==> config.mk <==
export PLATFORM = asap7
export DESIGN_NAME = evt_packet_arbiter
export DESIGN_NICKNAME = d
export VERILOG_FILES = /design/src/rtl/evt_packet_arbiter.sv
export SDC_FILE = /design/constraint.sdc
export NUM_CORES = 1
export LEC_CHECK = 0
export ABC_AREA = 1
export BUFFER_PORTS_ARGS = -buffer_cell BUFx4_ASAP7_75t_R
export CAP_MARGIN = 15
export CORE_MARGIN = 1.5
export CORE_UTILIZATION = 54
export CORNER = BC
export CTS_BUF_LIST = BUFx8_ASAP7_75t_R
export DETAILED_ROUTE_END_ITERATION = 12
export GPL_ROUTABILITY_DRIVEN = 1
export PLACE_DENSITY = 0.91
export SETUP_SLACK_MARGIN = 15.0
export SYNTH_ARGS = -nofsm -noshare
export SYNTH_HDL_FRONTEND = slang
export SYNTH_SLANG_ARGS = --single-unit
==> constraint.sdc <==
# times in ps, capacitances in fF
create_clock -name clk_i -period 727 [get_ports clk_i]
set_input_delay 72.7 -clock clk_i [delete_from_list [all_inputs] [get_ports clk_i]]
set_output_delay 72.7 -clock clk_i [all_outputs]
set_load 3 [all_outputs]
==> src/rtl/evt_packet_arbiter.sv <==
// Packet-aware N:1 event-stream arbiter: a grant stays locked to one input from the first beat
// until its last beat, with round-robin or fixed-priority selection and an optional length watchdog.
module evt_packet_arbiter #(
  parameter int    DATA_W    = 32,
  parameter int    N_INP     = 4,
  parameter string ARBITER   = "rr",
  parameter int    MAX_BEATS = 0,
  localparam int   IDX_W     = (N_INP > 1) ? $clog2(N_INP) : 1
) (
  input  logic                    clk_i,
  input  logic                    rst_i,
  input  logic [N_INP*DATA_W-1:0] inp_data_i,
  input  logic [N_INP-1:0]        inp_last_i,
  input  logic [N_INP-1:0]        inp_valid_i,
  output logic [N_INP-1:0]        inp_ready_o,
  output logic [DATA_W-1:0]       oup_data_o,
  output logic                    oup_last_o,
  output logic [IDX_W-1:0]        oup_idx_o,
  output logic                    oup_valid_o,
  input  logic                    oup_ready_i,
  output logic                    locked_o,
  output logic                    err_trunc_o
);

  localparam bit USE_PRIO = (ARBITER == "prio");
  localparam int CNT_W    = (MAX_BEATS > 0) ? $clog2(MAX_BEATS + 1) : 1;

  typedef enum logic {
    IDLE,
    LOCKED
  } state_t;

  state_t             state_reg, state_next;
  logic [IDX_W-1:0]   ptr_reg, ptr_next;
  logic [IDX_W-1:0]   grant_reg, grant_next;
  logic [CNT_W-1:0]   cnt_reg, cnt_next;

  logic [DATA_W-1:0]  data_reg;
  logic               last_reg;
  logic [IDX_W-1:0]   idx_reg;
  logic               valid_reg;
  logic               err_reg;

  logic [DATA_W-1:0]  inp_data [N_INP];

  logic [IDX_W-1:0]   rr_sel, prio_sel, win_sel, sel, sel_inc;
  logic               rr_found, prio_found, win_found;
  logic               space, sel_valid, sel_last, xfer, trunc, end_pkt, at_max;
  int                 cand;

  generate
    for (genvar gi = 0; gi < N_INP; gi++) begin : g_unpack
      assign inp_data[gi]    = inp_data_i[gi*DATA_W +: DATA_W];
      assign inp_ready_o[gi] = space & (sel == IDX_W'(gi)) & ((state_reg == LOCKED) | win_found);
    end
  endgenerate

  // Candidate winners for a new packet; only consulted while IDLE.
  always_comb begin
    rr_sel     = '0;
    rr_found   = 1'b0;
    prio_sel   = '0;
    prio_found = 1'b0;
    cand       = 0;
    for (int k = 0; k < N_INP; k++) begin
      cand = int'(ptr_reg) + k;
      if (cand >= N_INP) cand = cand - N_INP;
      if (!rr_found && inp_valid_i[cand]) begin
        rr_found = 1'b1;
        rr_sel   = IDX_W'(cand);
      end
    end
    for (int k = N_INP - 1; k >= 0; k--) begin
      if (inp_valid_i[k]) begin
        prio_found = 1'b1;
        prio_sel   = IDX_W'(k);
      end
    end
  end

  assign win_sel   = USE_PRIO ? prio_sel : rr_sel;
  assign win_found = USE_PRIO ? prio_found : rr_found;

  assign space     = !valid_reg | oup_ready_i;
  assign sel       = (state_reg == LOCKED) ? grant_reg : win_sel;
  assign sel_valid = (state_reg == LOCKED) ? inp_valid_i[grant_reg] : win_found;
  assign sel_last  = inp_last_i[sel];
  assign xfer      = space & sel_valid;
  assign sel_inc   = (sel == IDX_W'(N_INP - 1)) ? '0 : sel + IDX_W'(1);

  // cnt_reg holds beats already passed in this packet (0 while IDLE), so this beat is cnt_reg+1.
  assign at_max    = (MAX_BEATS > 0) && ((int'(cnt_reg) + 1) == MAX_BEATS);
  assign trunc     = xfer & !sel_last & at_max;
  assign end_pkt   = xfer & (sel_last | trunc);

  always_comb begin
    state_next = state_reg;
    ptr_next   = ptr_reg;
    grant_next = grant_reg;
    cnt_next   = cnt_reg;
    if (end_pkt) begin
      state_next = IDLE;
      ptr_next   = USE_PRIO ? '0 : sel_inc;
      cnt_next   = '0;
    end else if (xfer) begin
      state_next = LOCKED;
      grant_next = sel;
      cnt_next   = (cnt_reg == {CNT_W{1'b1}}) ? cnt_reg : cnt_reg + CNT_W'(1);
    end
  end

  always_ff @(posedge clk_i) begin
    if (rst_i) begin
      state_reg <= IDLE;
      ptr_reg   <= '0;
      grant_reg <= '0;
      cnt_reg   <= '0;
      data_reg  <= '0;
      last_reg  <= 1'b0;
      idx_reg   <= '0;
      valid_reg <= 1'b0;
      err_reg   <= 1'b0;
    end else begin
      state_reg <= state_next;
      ptr_reg   <= ptr_next;
      grant_reg <= grant_next;
      cnt_reg   <= cnt_next;
      err_reg   <= trunc;
      if (xfer) begin
        data_reg  <= inp_data[sel];
        last_reg  <= sel_last | trunc;
        idx_reg   <= sel;
        valid_reg <= 1'b1;
      end else if (oup_ready_i) begin
        valid_reg <= 1'b0;
      end
    end
  end

  assign oup_data_o  = data_reg;
  assign oup_last_o  = last_reg;
  assign oup_idx_o   = idx_reg;
  assign oup_valid_o = valid_reg;
  assign locked_o    = (state_reg == LOCKED);
  assign err_trunc_o = err_reg;

endmodule

* Word level (Yosys, flattened, before mapping)
Cells that the tools add are included.
** Operators by class
- Add/subtract/negate cells :: 8
- Order comparisons :: 11
- Equality and inequality tests :: 3
- Multiplexer cells :: 36
- Bitwise gates (word level) :: 14
- Reductions and logical operators :: 11
** Operator list (count)
- $mux 32 :: 6
- $lt 32x4->1 const B :: 4
- $bmux 32 s2 :: 1
- $mux 1 :: 17
- $bmux 1 s2 :: 6
- $ge 3x3->1 const B :: 4
- $mux 2 :: 6
- $sub 3x3->4 const B :: 3
- $and 1x1->1 :: 10
- $add 2x2->3 const B :: 2
- $lt 2x3->1 const B :: 2
- $eq 2x2->1 const B :: 2
- $logic_not 1->1 :: 4
- $sub 2x3->4 const B :: 1
- $add 2x1->3 const B :: 1
- $ge 2x3->1 const B :: 1
- $logic_and 1x1->1 :: 3
- $not 2->3 :: 1
- $add 2x1->2 const B :: 1
- $eq 2x1->1 const B :: 1
- $logic_not 2->1 :: 1
- $or 1x1->1 :: 2
- $reduce_and 2->1 :: 1
- $reduce_bool 2->1 :: 1
- other kinds (2) :: 2
** Word-level totals
- Flip-flop bits (word level) :: 41
- Output and inout bits :: 42

* Depth between registers and ports, before layout
Gate-level depths: netlist of run 1.
- Word-level depth :: 21
- Mapped depth :: 16
- Mapped depth without buffers :: 14

* Worst setup path before layout of run 1
Ideal clock, no wire load.
- Path type :: input to output
- Start point :: in inp_valid_i[2]
- End point :: out inp_ready_o[2]
- Data arrival time :: 252.6 ps
- Required time :: 654.3 ps
- Slack :: 401.7 ps
- Cell stages on the path :: 11
- Buffers on the path :: 2
- Path through :: NAND2x1 -> NAND2x1 -> NOR2x1 -> OAI21x1 -> NOR2x2 -> NOR2x1 -> OAI21x1 -> BUFx6f -> NOR2x1 -> BUFx3 -> OA21x2
** Between the ends
- Longest elaborated chain between the ends :: 17
- Elaborated cells between the ends (all ways) :: 31
- Those cells by class :: eq/ne (1); mux (21); bitwise (3); reduce/logical (6)
** RTL lines
- start: declaration :: RTL line 14 : input logic [N_INP-1:0] inp_valid_i,
- $bmux 1 s2 :: RTL line 68 : if (!rr_found && inp_valid_i[cand]) begin
- $mux 1 (not written as such) (2 in a row) :: RTL line 68
- $mux 1 :: RTL line 68
- $logic_not 1->1 :: RTL line 68
- $logic_and 1x1->1 :: RTL line 68
- $mux 1 :: RTL line 68
- $logic_not 1->1 :: RTL line 68
- $logic_and 1x1->1 :: RTL line 68
- $mux 1 :: RTL line 68
- $logic_not 1->1 :: RTL line 68
- $logic_and 1x1->1 :: RTL line 68
- $mux 2 :: RTL line 68
- $mux 2 :: RTL line 85 : assign sel = (state_reg == LOCKED) ? grant_reg : win_sel;
- $eq 2x2->1 :: RTL line 54 : assign inp_ready_o[gi] = space & (sel == IDX_W'(gi)) & ((state_reg == LOCKED) | win_found);
- $and 1x1->1 :: RTL line 54
- $and 1x1->1 * :: RTL line 54
- end: declaration :: RTL line 15 : output logic [N_INP-1:0] inp_ready_o,
Every way passes the cells marked *; elsewhere a longest branch is shown, timed or not. The select of a mux whose other input is x is not followed.

* Worst setup path after layout of run 1
- Start point :: reg ptr_reg[0]
- End point :: out inp_ready_o[3]
** Between the ends
- Longest elaborated chain between the ends :: 19
- Elaborated cells between the ends (all ways) :: 46
- Those cells by class :: add/sub (7); order compare (4); eq/ne (1); mux (25); bitwise (3); reduce/logical (6)
** RTL lines
- start: declaration :: RTL line 34 : logic [IDX_W-1:0] ptr_reg, ptr_next;
- start signal: assignment :: RTL line 125 : ptr_reg <= ptr_next;
- parallel branches: the longest is 18 deep, another holds $sub 3x3->4
- $and 1x1->1 * :: RTL line 54
Mark *: on every way between the ends. The select of a mux whose other input is x is not followed.

==> flow_metrics.tcl, run 1 <==
set metrics [dict create \
    place_ws_ps 254 \
    start_util_pct 55.1 \
    synth_area_um2 50.0 \
    synthFlopType "DFFHQNx1" \
    cts.sinks 41 \
    power_leakage_nw 39.0 \
    viasPerCell 7.13 \
    cp-start-kind "flip-flop" \
    largest_reg_flops 32 \
    cts_resized 0 \
    ys_warn_count 1 \
    clock_latency_ps 37 \
    rows 35 \
    grt_pass1_vias 4326 \
    cts_tree "done" \
    max-vdd-ir-drop_mv 4.08 \
    syn_avg_cell_area_um2 0.115 \
    nNetsFinal 731 \
    post-route-min-period_ps 521 \
    async_flop_share_pct 0 \
    maxSlewHeadroom_pct 18.2 \
    setup_viol 0 \
    worstPathRequired_ps 654 \
    hold_class "reg -> reg" \
    place.gp.congestion 0.554 \
    avgRoutedWirePerCell_um 2.29 \
    cts_buffer_depth 2 \
    vias 4712 \
    synthTopCellsByArea "DFFHQNx1, AOI21x1, AO21x1" \
    critical_path_class "reg -> out" \
    cts_made_buffers 5 \
    worst_slew_pin_slew_ps 262 \
    ant_nets 0 \
    min_period_over_period_pct 71.7 \
    clk_pin_slew_ps 12 \
    slowest_delay_ps 80 \
    synth_top_cells_by_count "AOI21x1, AO21x1, INVx1, DFFHQNx1, OA21x2" \
    port_buffers 179 \
    route.detailed.drc 0 \
    wl_m4_um 219 \
    drt_pass1_iterations 3 \
    grt_max_degree 67 \
    hold_buffers 0 \
    syn-num-nets 576 \
    yosysTopAreaCellShare_pct 23.9 \
    die_w_um 12.6 \
    max_cap_violations 0 \
    track_usage_pct 11.3 \
    routed_wl_mm 1.51 \
    worst_slack_ps 206 \
    synth_area_leader_cell "DFFHQNx1" \
    status "completed" \
    drv_slew 0 \
    die_area_um2 159 \
    ys_ff_latch 41 \
    finClkSkew_ps 2.01 \
    wl_m2_um 517 \
    hold_viol 0 \
    drive_gt1_share_pct 40.4 \
    yosysSeqAreaShare_pct 23.9 \
    rsz0062_at_grt "false" \
    post-cts-setup-buffers 0 \
    synth_most_common_cell "AOI21x1" \
    path_cells "INVx2, NOR2x1, NOR2x1, NOR2x1, OAI21x1, NOR2x2, NOR2x1, NAND2x1, AOI21x1, BUFx3, NOR2x2, OA21x2, BUFx4" \
    route.m3.wl_um 673 \
    die_h_um 12.6 \
    ios 181 \
    finalSetupTns_ps 0 \
    drt_iter0_drc 73 \
    grt.overflow.total 0 \
    cp_slowest_cell "NOR2x2" \
    core_area_um2 90.8 \
    num_antenna_cells 0 \
    path_max_fanout 38 \
    synth.distinct_cells 23 \
    grt_pass1_wl_mm 2.33 \
    netlist_instances 437 \
    clockRootBuffer "BUFx8" \
    area_growth_pct 36.8 \
    htree_levels 2 \
    worstPathArrival_ps 448 \
    cpMostUsedCell "NOR2x1" \
    hpwlAfterDp_mm 1.18 \
    powerDensity_nw_per_um2 14800 \
    endpoint_kind "output port" \
    fmax_mhz 1920 \
]
-- final timing paths --
check / from / end / slack (ps) / depth (start not counted)
setup / recovery: ptr_reg[0] / inp_ready_o[3] / 206 / 13
setup reg to reg: ptr_reg[0] / oup_data_o[27] / 313 / 11
hold reg to reg: grant_reg[1] / grant_reg[1] / 45 / 1
hold / removal: grant_reg[1] / grant_reg[1] / 45 / 1
-- final cells by class --
type / count / area [um2]
fill: 497 / 22.4
tie: 1 / 0.0437
clock buffer: 5 / 0.875
tap: 70 / 2.04
multi-input combinational: 299 / 32.2
sequential: 41 / 12.0
inverter: 62 / 2.74
clock inverter: 1 / 0.0583
timing repair buffer: 182 / 18.5
-- critical path: cells and delay by family, from the launching register on --
| family | cells | cell delay (ps) |
|---|---|---|
| simple gates | 7 | 163 |
| flops | 1 | 76 |
| compound gates | 3 | 61 |
| buf+inv | 3 | 95 |
-- placed cells by master, fill, tap and decap left out --
master / Yosys / routed
AO21x1: 67 / 67
AO21x2: 1 / 1
AOI211x1: 1 / 1
AOI21x1: 76 / 76
AOI22x1: 32 / 32
BUFx3: 8 / 3
BUFx4: 0 / 179
BUFx8: 0 / 5
DFFHQNx1: 41 / 41
INVx1: 60 / 60
INVx2: 2 / 3
NAND2x1: 19 / 19
NAND2x2: 1 / 1
NAND3x1: 2 / 2
NOR2x1: 35 / 35
NOR2x2: 4 / 4
NOR3x1: 2 / 2
OA211x2: 4 / 4
OA21x2: 37 / 37
OAI21x1: 16 / 16
TIELOx1: 1 / 1
XNOR2x2: 1 / 1
XOR2x2: 1 / 1
-- report_power, final --
group | switching [mW] | internal [mW] | total [mW]
clock | 0.0291 | 0.0317 | 0.0608
combinational | 0.424 | 0.351 | 0.775
sequential | 0.0258 | 0.152 | 0.178
total | 0.479 | 0.535 | 1.01
-- metrics by stage --
stage | utilization (%) | hold WS (ps) | std cells | power (mW) | area [um2]
2_1_floorplan | - | 40.5 | 437 | 0.813 | 50.0
3_3_place_gp | 74.3 | 44.5 | 655 | 0.942 | 67.5
3_5_place_dp | 74.3 | 45.1 | 655 | 0.949 | 67.5
4_1_cts | 75.3 | 45.4 | 661 | 1.01 | 68.4
5_1_grt | 75.3 | 46.2 | 661 | 1.05 | 68.4
6_report | 75.3 | 45.4 | 661 | 1.01 | 68.4
-- routing by layer --
| layer | global-route usage, % | share of wire (%) | vias to the layer above |
|---|---|---|---|
| M7 | 0 | 0 | - |
| M6 | 0 | 0 | 0 |
| M5 | 4.37 | 6.7 | 0 |
| M4 | 4.76 | 14 | 101 |
| M3 | 21.2 | 45 | 435 |
| M2 | 24.8 | 34 | 2381 |
| M1 | - | - | 1795 |
-- cells by family (layout without fill, tap and decap cells) --
kind of cell / count (synthesis) / after routing / share of synthesized area [%]
AOI/OAI and AO/OA: 234 / 234 / 51.5
other: 1 / 1 / 0.0874
buffers and inverters: 96 / 250 / 11.7
xor gates and xnor gates: 2 / 2 / 0.641
DFF: 41 / 41 / 23.9
and+or+nand+nor: 63 / 63 / 12.2
(Power assumes the default switching activity.)
==> run 2: changes to the inputs <==
--- a/config.mk
+++ b/config.mk
@@ -9,12 +9,12 @@
 export BUFFER_PORTS_ARGS = -buffer_cell BUFx4_ASAP7_75t_R
 export CAP_MARGIN = 15
 export CORE_MARGIN = 1.5
-export CORE_UTILIZATION = 54
+export CORE_UTILIZATION = 45
 export CORNER = BC
 export CTS_BUF_LIST = BUFx8_ASAP7_75t_R
 export DETAILED_ROUTE_END_ITERATION = 12
 export GPL_ROUTABILITY_DRIVEN = 1
-export PLACE_DENSITY = 0.91
+export PLACE_DENSITY = 0.81
 export SETUP_SLACK_MARGIN = 15.0
 export SYNTH_ARGS = -nofsm -noshare
 export SYNTH_HDL_FRONTEND = slang
==> constraint.sdc (replaced) <==
# times in ps, capacitances in fF
create_clock -name clk_i -period 437 [get_ports clk_i]
set_input_delay 43.7 -clock clk_i [delete_from_list [all_inputs] [get_ports clk_i]]
set_output_delay 43.7 -clock clk_i [all_outputs]
set_load 3 [all_outputs]
==> flow_metrics.tcl, run 2 (same netlist as run 1, synthesis figures left out) <==
set metrics [dict create \
    routed_wl_mm 1.56 \
    die_w_um 13.5 \
    r2r_cells 13 \
    path_max_fanout 30 \
    grt_max_degree 38 \
    port_buffers 179 \
    worst_slack_ps 44.7 \
    start_util_pct 46.3 \
    internal_power_uw 860 \
    avgRoutedWirePerCell_um 2.31 \
    post-route-min-period_ps 392 \
    critical_path_class "reg -> out" \
    viasPerCell 6.95 \
    maxSlewHeadroom_pct 67.3 \
    die_h_um 13.5 \
    hold_viol 0 \
    max-vdd-ir-drop_mv 8.59 \
    die_area_um2 183 \
    final_common_cell "BUFx4" \
    cts_tree "done" \
    largest_reg_flops 32 \
    core_area_um2 108 \
    mostFrequentLayoutCells "BUFx4, AOI21x1, AO21x1" \
    grt_pass1_vias 4342 \
    max_cap_violations 0 \
    area_growth_pct 38.6 \
    nNetsFinal 737 \
    multi_input_area_um2 32.2 \
    fmax_mhz 2550 \
    endpoint_kind "output port" \
    cts_made_buffers 5 \
    worst-r2r-setup-slack_ps 91 \
    power_leakage_nw 39.8 \
    holdPathStages 3 \
    worstReg2RegEnd "oup_data_o[26]" \
    vias 4694 \
    hold_class "in -> reg" \
    ios 181 \
    worst_slew_pin_slew_ps 105 \
    nFillCells 599 \
    cp-start-kind "flip-flop" \
    drive_gt1_share_pct 41.1 \
    clk_pin_slew_ps 14 \
    htree_levels 2 \
    register_area_um2 12.0 \
    setup_viol 0 \
    swShare_pct 48.4 \
    cts_buffer_depth 2 \
    hold_buffers 0 \
    worstPathRequired_ps 393 \
    clockRootBuffer "BUFx8" \
    num_antenna_cells 0 \
    switchingPower_uw 806 \
    worstPathArrival_ps 349 \
    hp-start "inp_data_i[111]" \
    post-cts-setup-buffers 0 \
    p_comb_share_pct 75.7 \
    drt_iter0_drc 73 \
    track_usage_pct 10.0 \
    finalSetupTns_ps 0 \
    r2r_start "ptr_reg[0]" \
    finClkSkew_ps 2.44 \
    p_clk_share_pct 6.9 \
    min_period_over_period_pct 89.8 \
    route.detailed.drc 0 \
    rsz0062_at_grt "false" \
    ant_nets 0 \
    grt.overflow.total 0 \
    clock_latency_ps 37 \
    drv_slew 0 \
    hpwlAfterDp_mm 1.24 \
    drt_pass1_iterations 4 \
    cts.sinks 41 \
    status "completed" \
    cts_resized 0 \
    rows 38 \
    p_seq_share_pct 17.4 \
    place.gp.congestion 0.575 \
    powerDensity_nw_per_um2 24000 \
    place_ws_ps 86.6 \
    hold_path_end "oup_data_o[15]" \
    grt_pass1_wl_mm 2.37 \
]
## run 2: cell types whose count changed in the layout (fill, tap and decap cells not counted)
cell,delta
BUFx8,+1
BUFx3,+6
INVx2,-1
INVx3,+1
INVx1,+1
## run 2: worst max-delay path, stage by stage (launching register included)
cell and delay [ps]:
DFFHQNx1 35, BUFx3 27, INVx2 21, NOR2x1 16
NOR2x1 14, NOR2x1 14, OAI21x1 18, NOR2x2 16
AOI21x1 15, AOI21x1 28, BUFx3 40, OA211x2 40
BUFx4 21
## run 2: routing by layer
metal / vias up / GRT usage (%) / wire length, um
M1: 1809 / - / -
M2: 2434 / 23.3 / 562
M3: 360 / 18.7 / 691
M4: 91 / 4.33 / 221
M5: 0 / 2.56 / 80
M6: 0 / 0 / 0
M7: - / 0 / 0
## run 2: worst max-delay path by stage
stage / start / to / slack, ps
6_report: ptr_reg[0] / inp_ready_o[1] / 45
5_1_grt: ptr_reg[0] / inp_ready_o[1] / 31
4_1_cts: ptr_reg[0] / inp_ready_o[1] / 46
3_5_place_dp: ptr_reg[0] / inp_ready_o[1] / 87
3_3_place_gp: ptr_reg[0] / inp_ready_o[1] / 94
2_1_floorplan: ptr_reg[0] / inp_ready_o[2] / 145
## run 2: power groups by stage
| stage | Combinational [mW] | Sequential [mW] | Clock (mW) |
|---|---|---|---|
| 2_1_floorplan | 1.06 | 0.289 | 0 |
| 3_3_place_gp | 1.24 | 0.294 | 0 |
| 3_5_place_dp | 1.26 | 0.295 | 0 |
| 4_1_cts | 1.26 | 0.290 | 0.116 |
| 5_1_grt | 1.32 | 0.293 | 0.120 |
| 6_report | 1.26 | 0.290 | 0.115 |
## run 2: cell type report
| cell class | count | area share (%) |
|---|---|---|
| Clock inverter | 2 | 0.168 |
| Timing Repair Buffer | 188 | 27.5 |
| Inverter | 62 | 3.95 |
| Multi-Input combinational cell | 299 | 46.4 |
| Clock buffer | 6 | 1.51 |
| Sequential cell | 41 | 17.2 |
| Tie cell | 1 | 0.0631 |
| Tap cell | 76 | 3.19 |
## run 2: metrics by stage
step / hold WS, ps / std cells / instance area, um2 / util, % / power [mW]
floorplan: 40.5 / 437 / 50.0 / - / 1.35
global placement: 42.2 / 667 / 68.2 / 63.1 / 1.54
detailed placement: 43.7 / 667 / 68.2 / 63.1 / 1.55
CTS: 25.3 / 675 / 69.4 / 64.2 / 1.67
global route: 24.4 / 675 / 69.4 / 64.2 / 1.73
finish: 24.8 / 675 / 69.4 / 64.2 / 1.67
==> run 3: changes to the inputs <==
--- a/config.mk
+++ b/config.mk
@@ -14,6 +14,7 @@
 export CTS_BUF_LIST = BUFx8_ASAP7_75t_R
 export DETAILED_ROUTE_END_ITERATION = 12
 export GPL_ROUTABILITY_DRIVEN = 1
+export GPL_TIMING_DRIVEN = 0
 export PLACE_DENSITY = 0.81
 export SETUP_SLACK_MARGIN = 15.0
 export SYNTH_ARGS = -nofsm -noshare
==> flow_metrics.tcl, run 3 (same netlist as run 1, synthesis figures left out) <==
set metrics [dict create \
    powerDensity_nw_per_um2 24200 \
    min_period_over_period_pct 85.0 \
    rsz0062_at_grt "false" \
    final_common_cell "BUFx4" \
    postPlaceCellArea_um2 70.4 \
    grt_pass1_wl_mm 2.40 \
    hpwlAfterDp_mm 1.32 \
    grt.overflow.total 0 \
    fin_area_um2 71.7 \
    post-place-cells 691 \
    cts_resized 0 \
    place.gp.congestion 0.568 \
    largest_reg_flops 32 \
    worstPathArrival_ps 328 \
    fmax_mhz 2690 \
    viasPerCell 6.88 \
    clockRootBuffer "BUFx8" \
    power_leakage_nw 41.9 \
    critical_path_class "reg -> out" \
    hold_viol 0 \
    routed_wl_mm 1.57 \
    place_ws_ps 109 \
    finalSetupTns_ps 0 \
    clock_latency_ps 37 \
    worstPathRequired_ps 393 \
    status "completed" \
    endpoint_kind "output port" \
    area_growth_pct 43.3 \
    worst_slew_pin_slew_ps 59.6 \
    start_util_pct 46.3 \
    grt_pass1_vias 4519 \
    vias 4810 \
    drt_iter0_drc 59 \
    port_buffers 178 \
    p_total_mw 1.74 \
    ant_nets 0 \
    htree_levels 2 \
    post-route-util_pct 66.4 \
    setup_viol 0 \
    post-cts-setup-buffers 0 \
    cts_tree "done" \
    drt_pass1_iterations 3 \
    cts_buffer_depth 2 \
    post-route-min-period_ps 372 \
    die_h_um 13.5 \
    hold_buffers 0 \
    avgRoutedWirePerCell_um 2.25 \
    drv_slew 0 \
    core_area_um2 108 \
    drive_gt1_share_pct 43.5 \
    ios 181 \
    max_cap_violations 0 \
    grt_max_degree 13 \
    max-vdd-ir-drop_mv 7.83 \
    cp-start-kind "flip-flop" \
    route.detailed.drc 0 \
    nNetsFinal 761 \
    hold_class "in -> reg" \
    finalNonFillerCells 699 \
    whs_ps 25.2 \
    track_usage_pct 10.2 \
    path_max_fanout 10 \
    clk_pin_slew_ps 14 \
    cts_made_buffers 5 \
    worst_slack_ps 65.4 \
    maxSlewHeadroom_pct 81.4 \
    mostFrequentLayoutCells "BUFx4, AOI21x1, AO21x1" \
    finClkSkew_ps 2.74 \
    num_antenna_cells 0 \
    cts.sinks 41 \
    die_area_um2 183 \
    rows 38 \
    die_w_um 13.5 \
]
## run 3: changes by cell type in the layout (fill, tap and decap cells not counted)
cell	before	now
BUFx3	9	8
BUFx2	0	19
INVx3	1	0
BUFx8	6	7
INVx1	61	60
BUFx6f	0	7
BUFx4	179	178
INVx2	2	3
## run 3: path summary, 6_finish.rpt
kind                                      start              to  slack [ps]  depth (start not counted)
worst max-delay path                 ptr_reg[0]  inp_ready_o[2]          65                         14
worst min-delay path            inp_data_i[118]  oup_data_o[22]          25                          3
worst max register to register       ptr_reg[0]  oup_data_o[10]         150                         13
worst min register to register     grant_reg[1]    grant_reg[1]          44                          1
## run 3: critical path, stage by stage (launching register included)
cell	delay, ps
DFFHQNx1	49
BUFx6f	23
NAND2x1	14
INVx1	14
NOR2x1	10
NAND2x1	13
OAI21x1	14
AOI21x1	15
INVx1	10
OAI21x1	14
BUFx6f	19
NOR2x1	23
BUFx3	30
OA21x2	18
BUFx4	20
## run 3: cell type report
type / count / area, um2
clock inverters: 1 / 0.0583
multi-input cells: 299 / 32.2
fillers: 606 / 36.3
flip-flops and latches: 41 / 12.0
repair buffers: 178 / 18.2
well taps: 76 / 2.22
clock buffers: 7 / 1.22
plain buffers: 34 / 3.11
tie cells: 1 / 0.0437
inverters: 62 / 2.74
## run 3: metal layers
metal	track usage [%]	vias up	routed length [um]
M1	-	1857	-
M2	23.9	2495	582
M3	19.2	368	693
M4	4.00	90	211
M5	2.79	0	85
M6	0	0	0
M7	0	-	0
## run 3: power by group
group | total (mW) | internal [mW] | switching [mW]
logic | 1.33 | 0.586 | 0.740
registers | 0.289 | 0.253 | 0.0354
clock network | 0.122 | 0.0730 | 0.0491
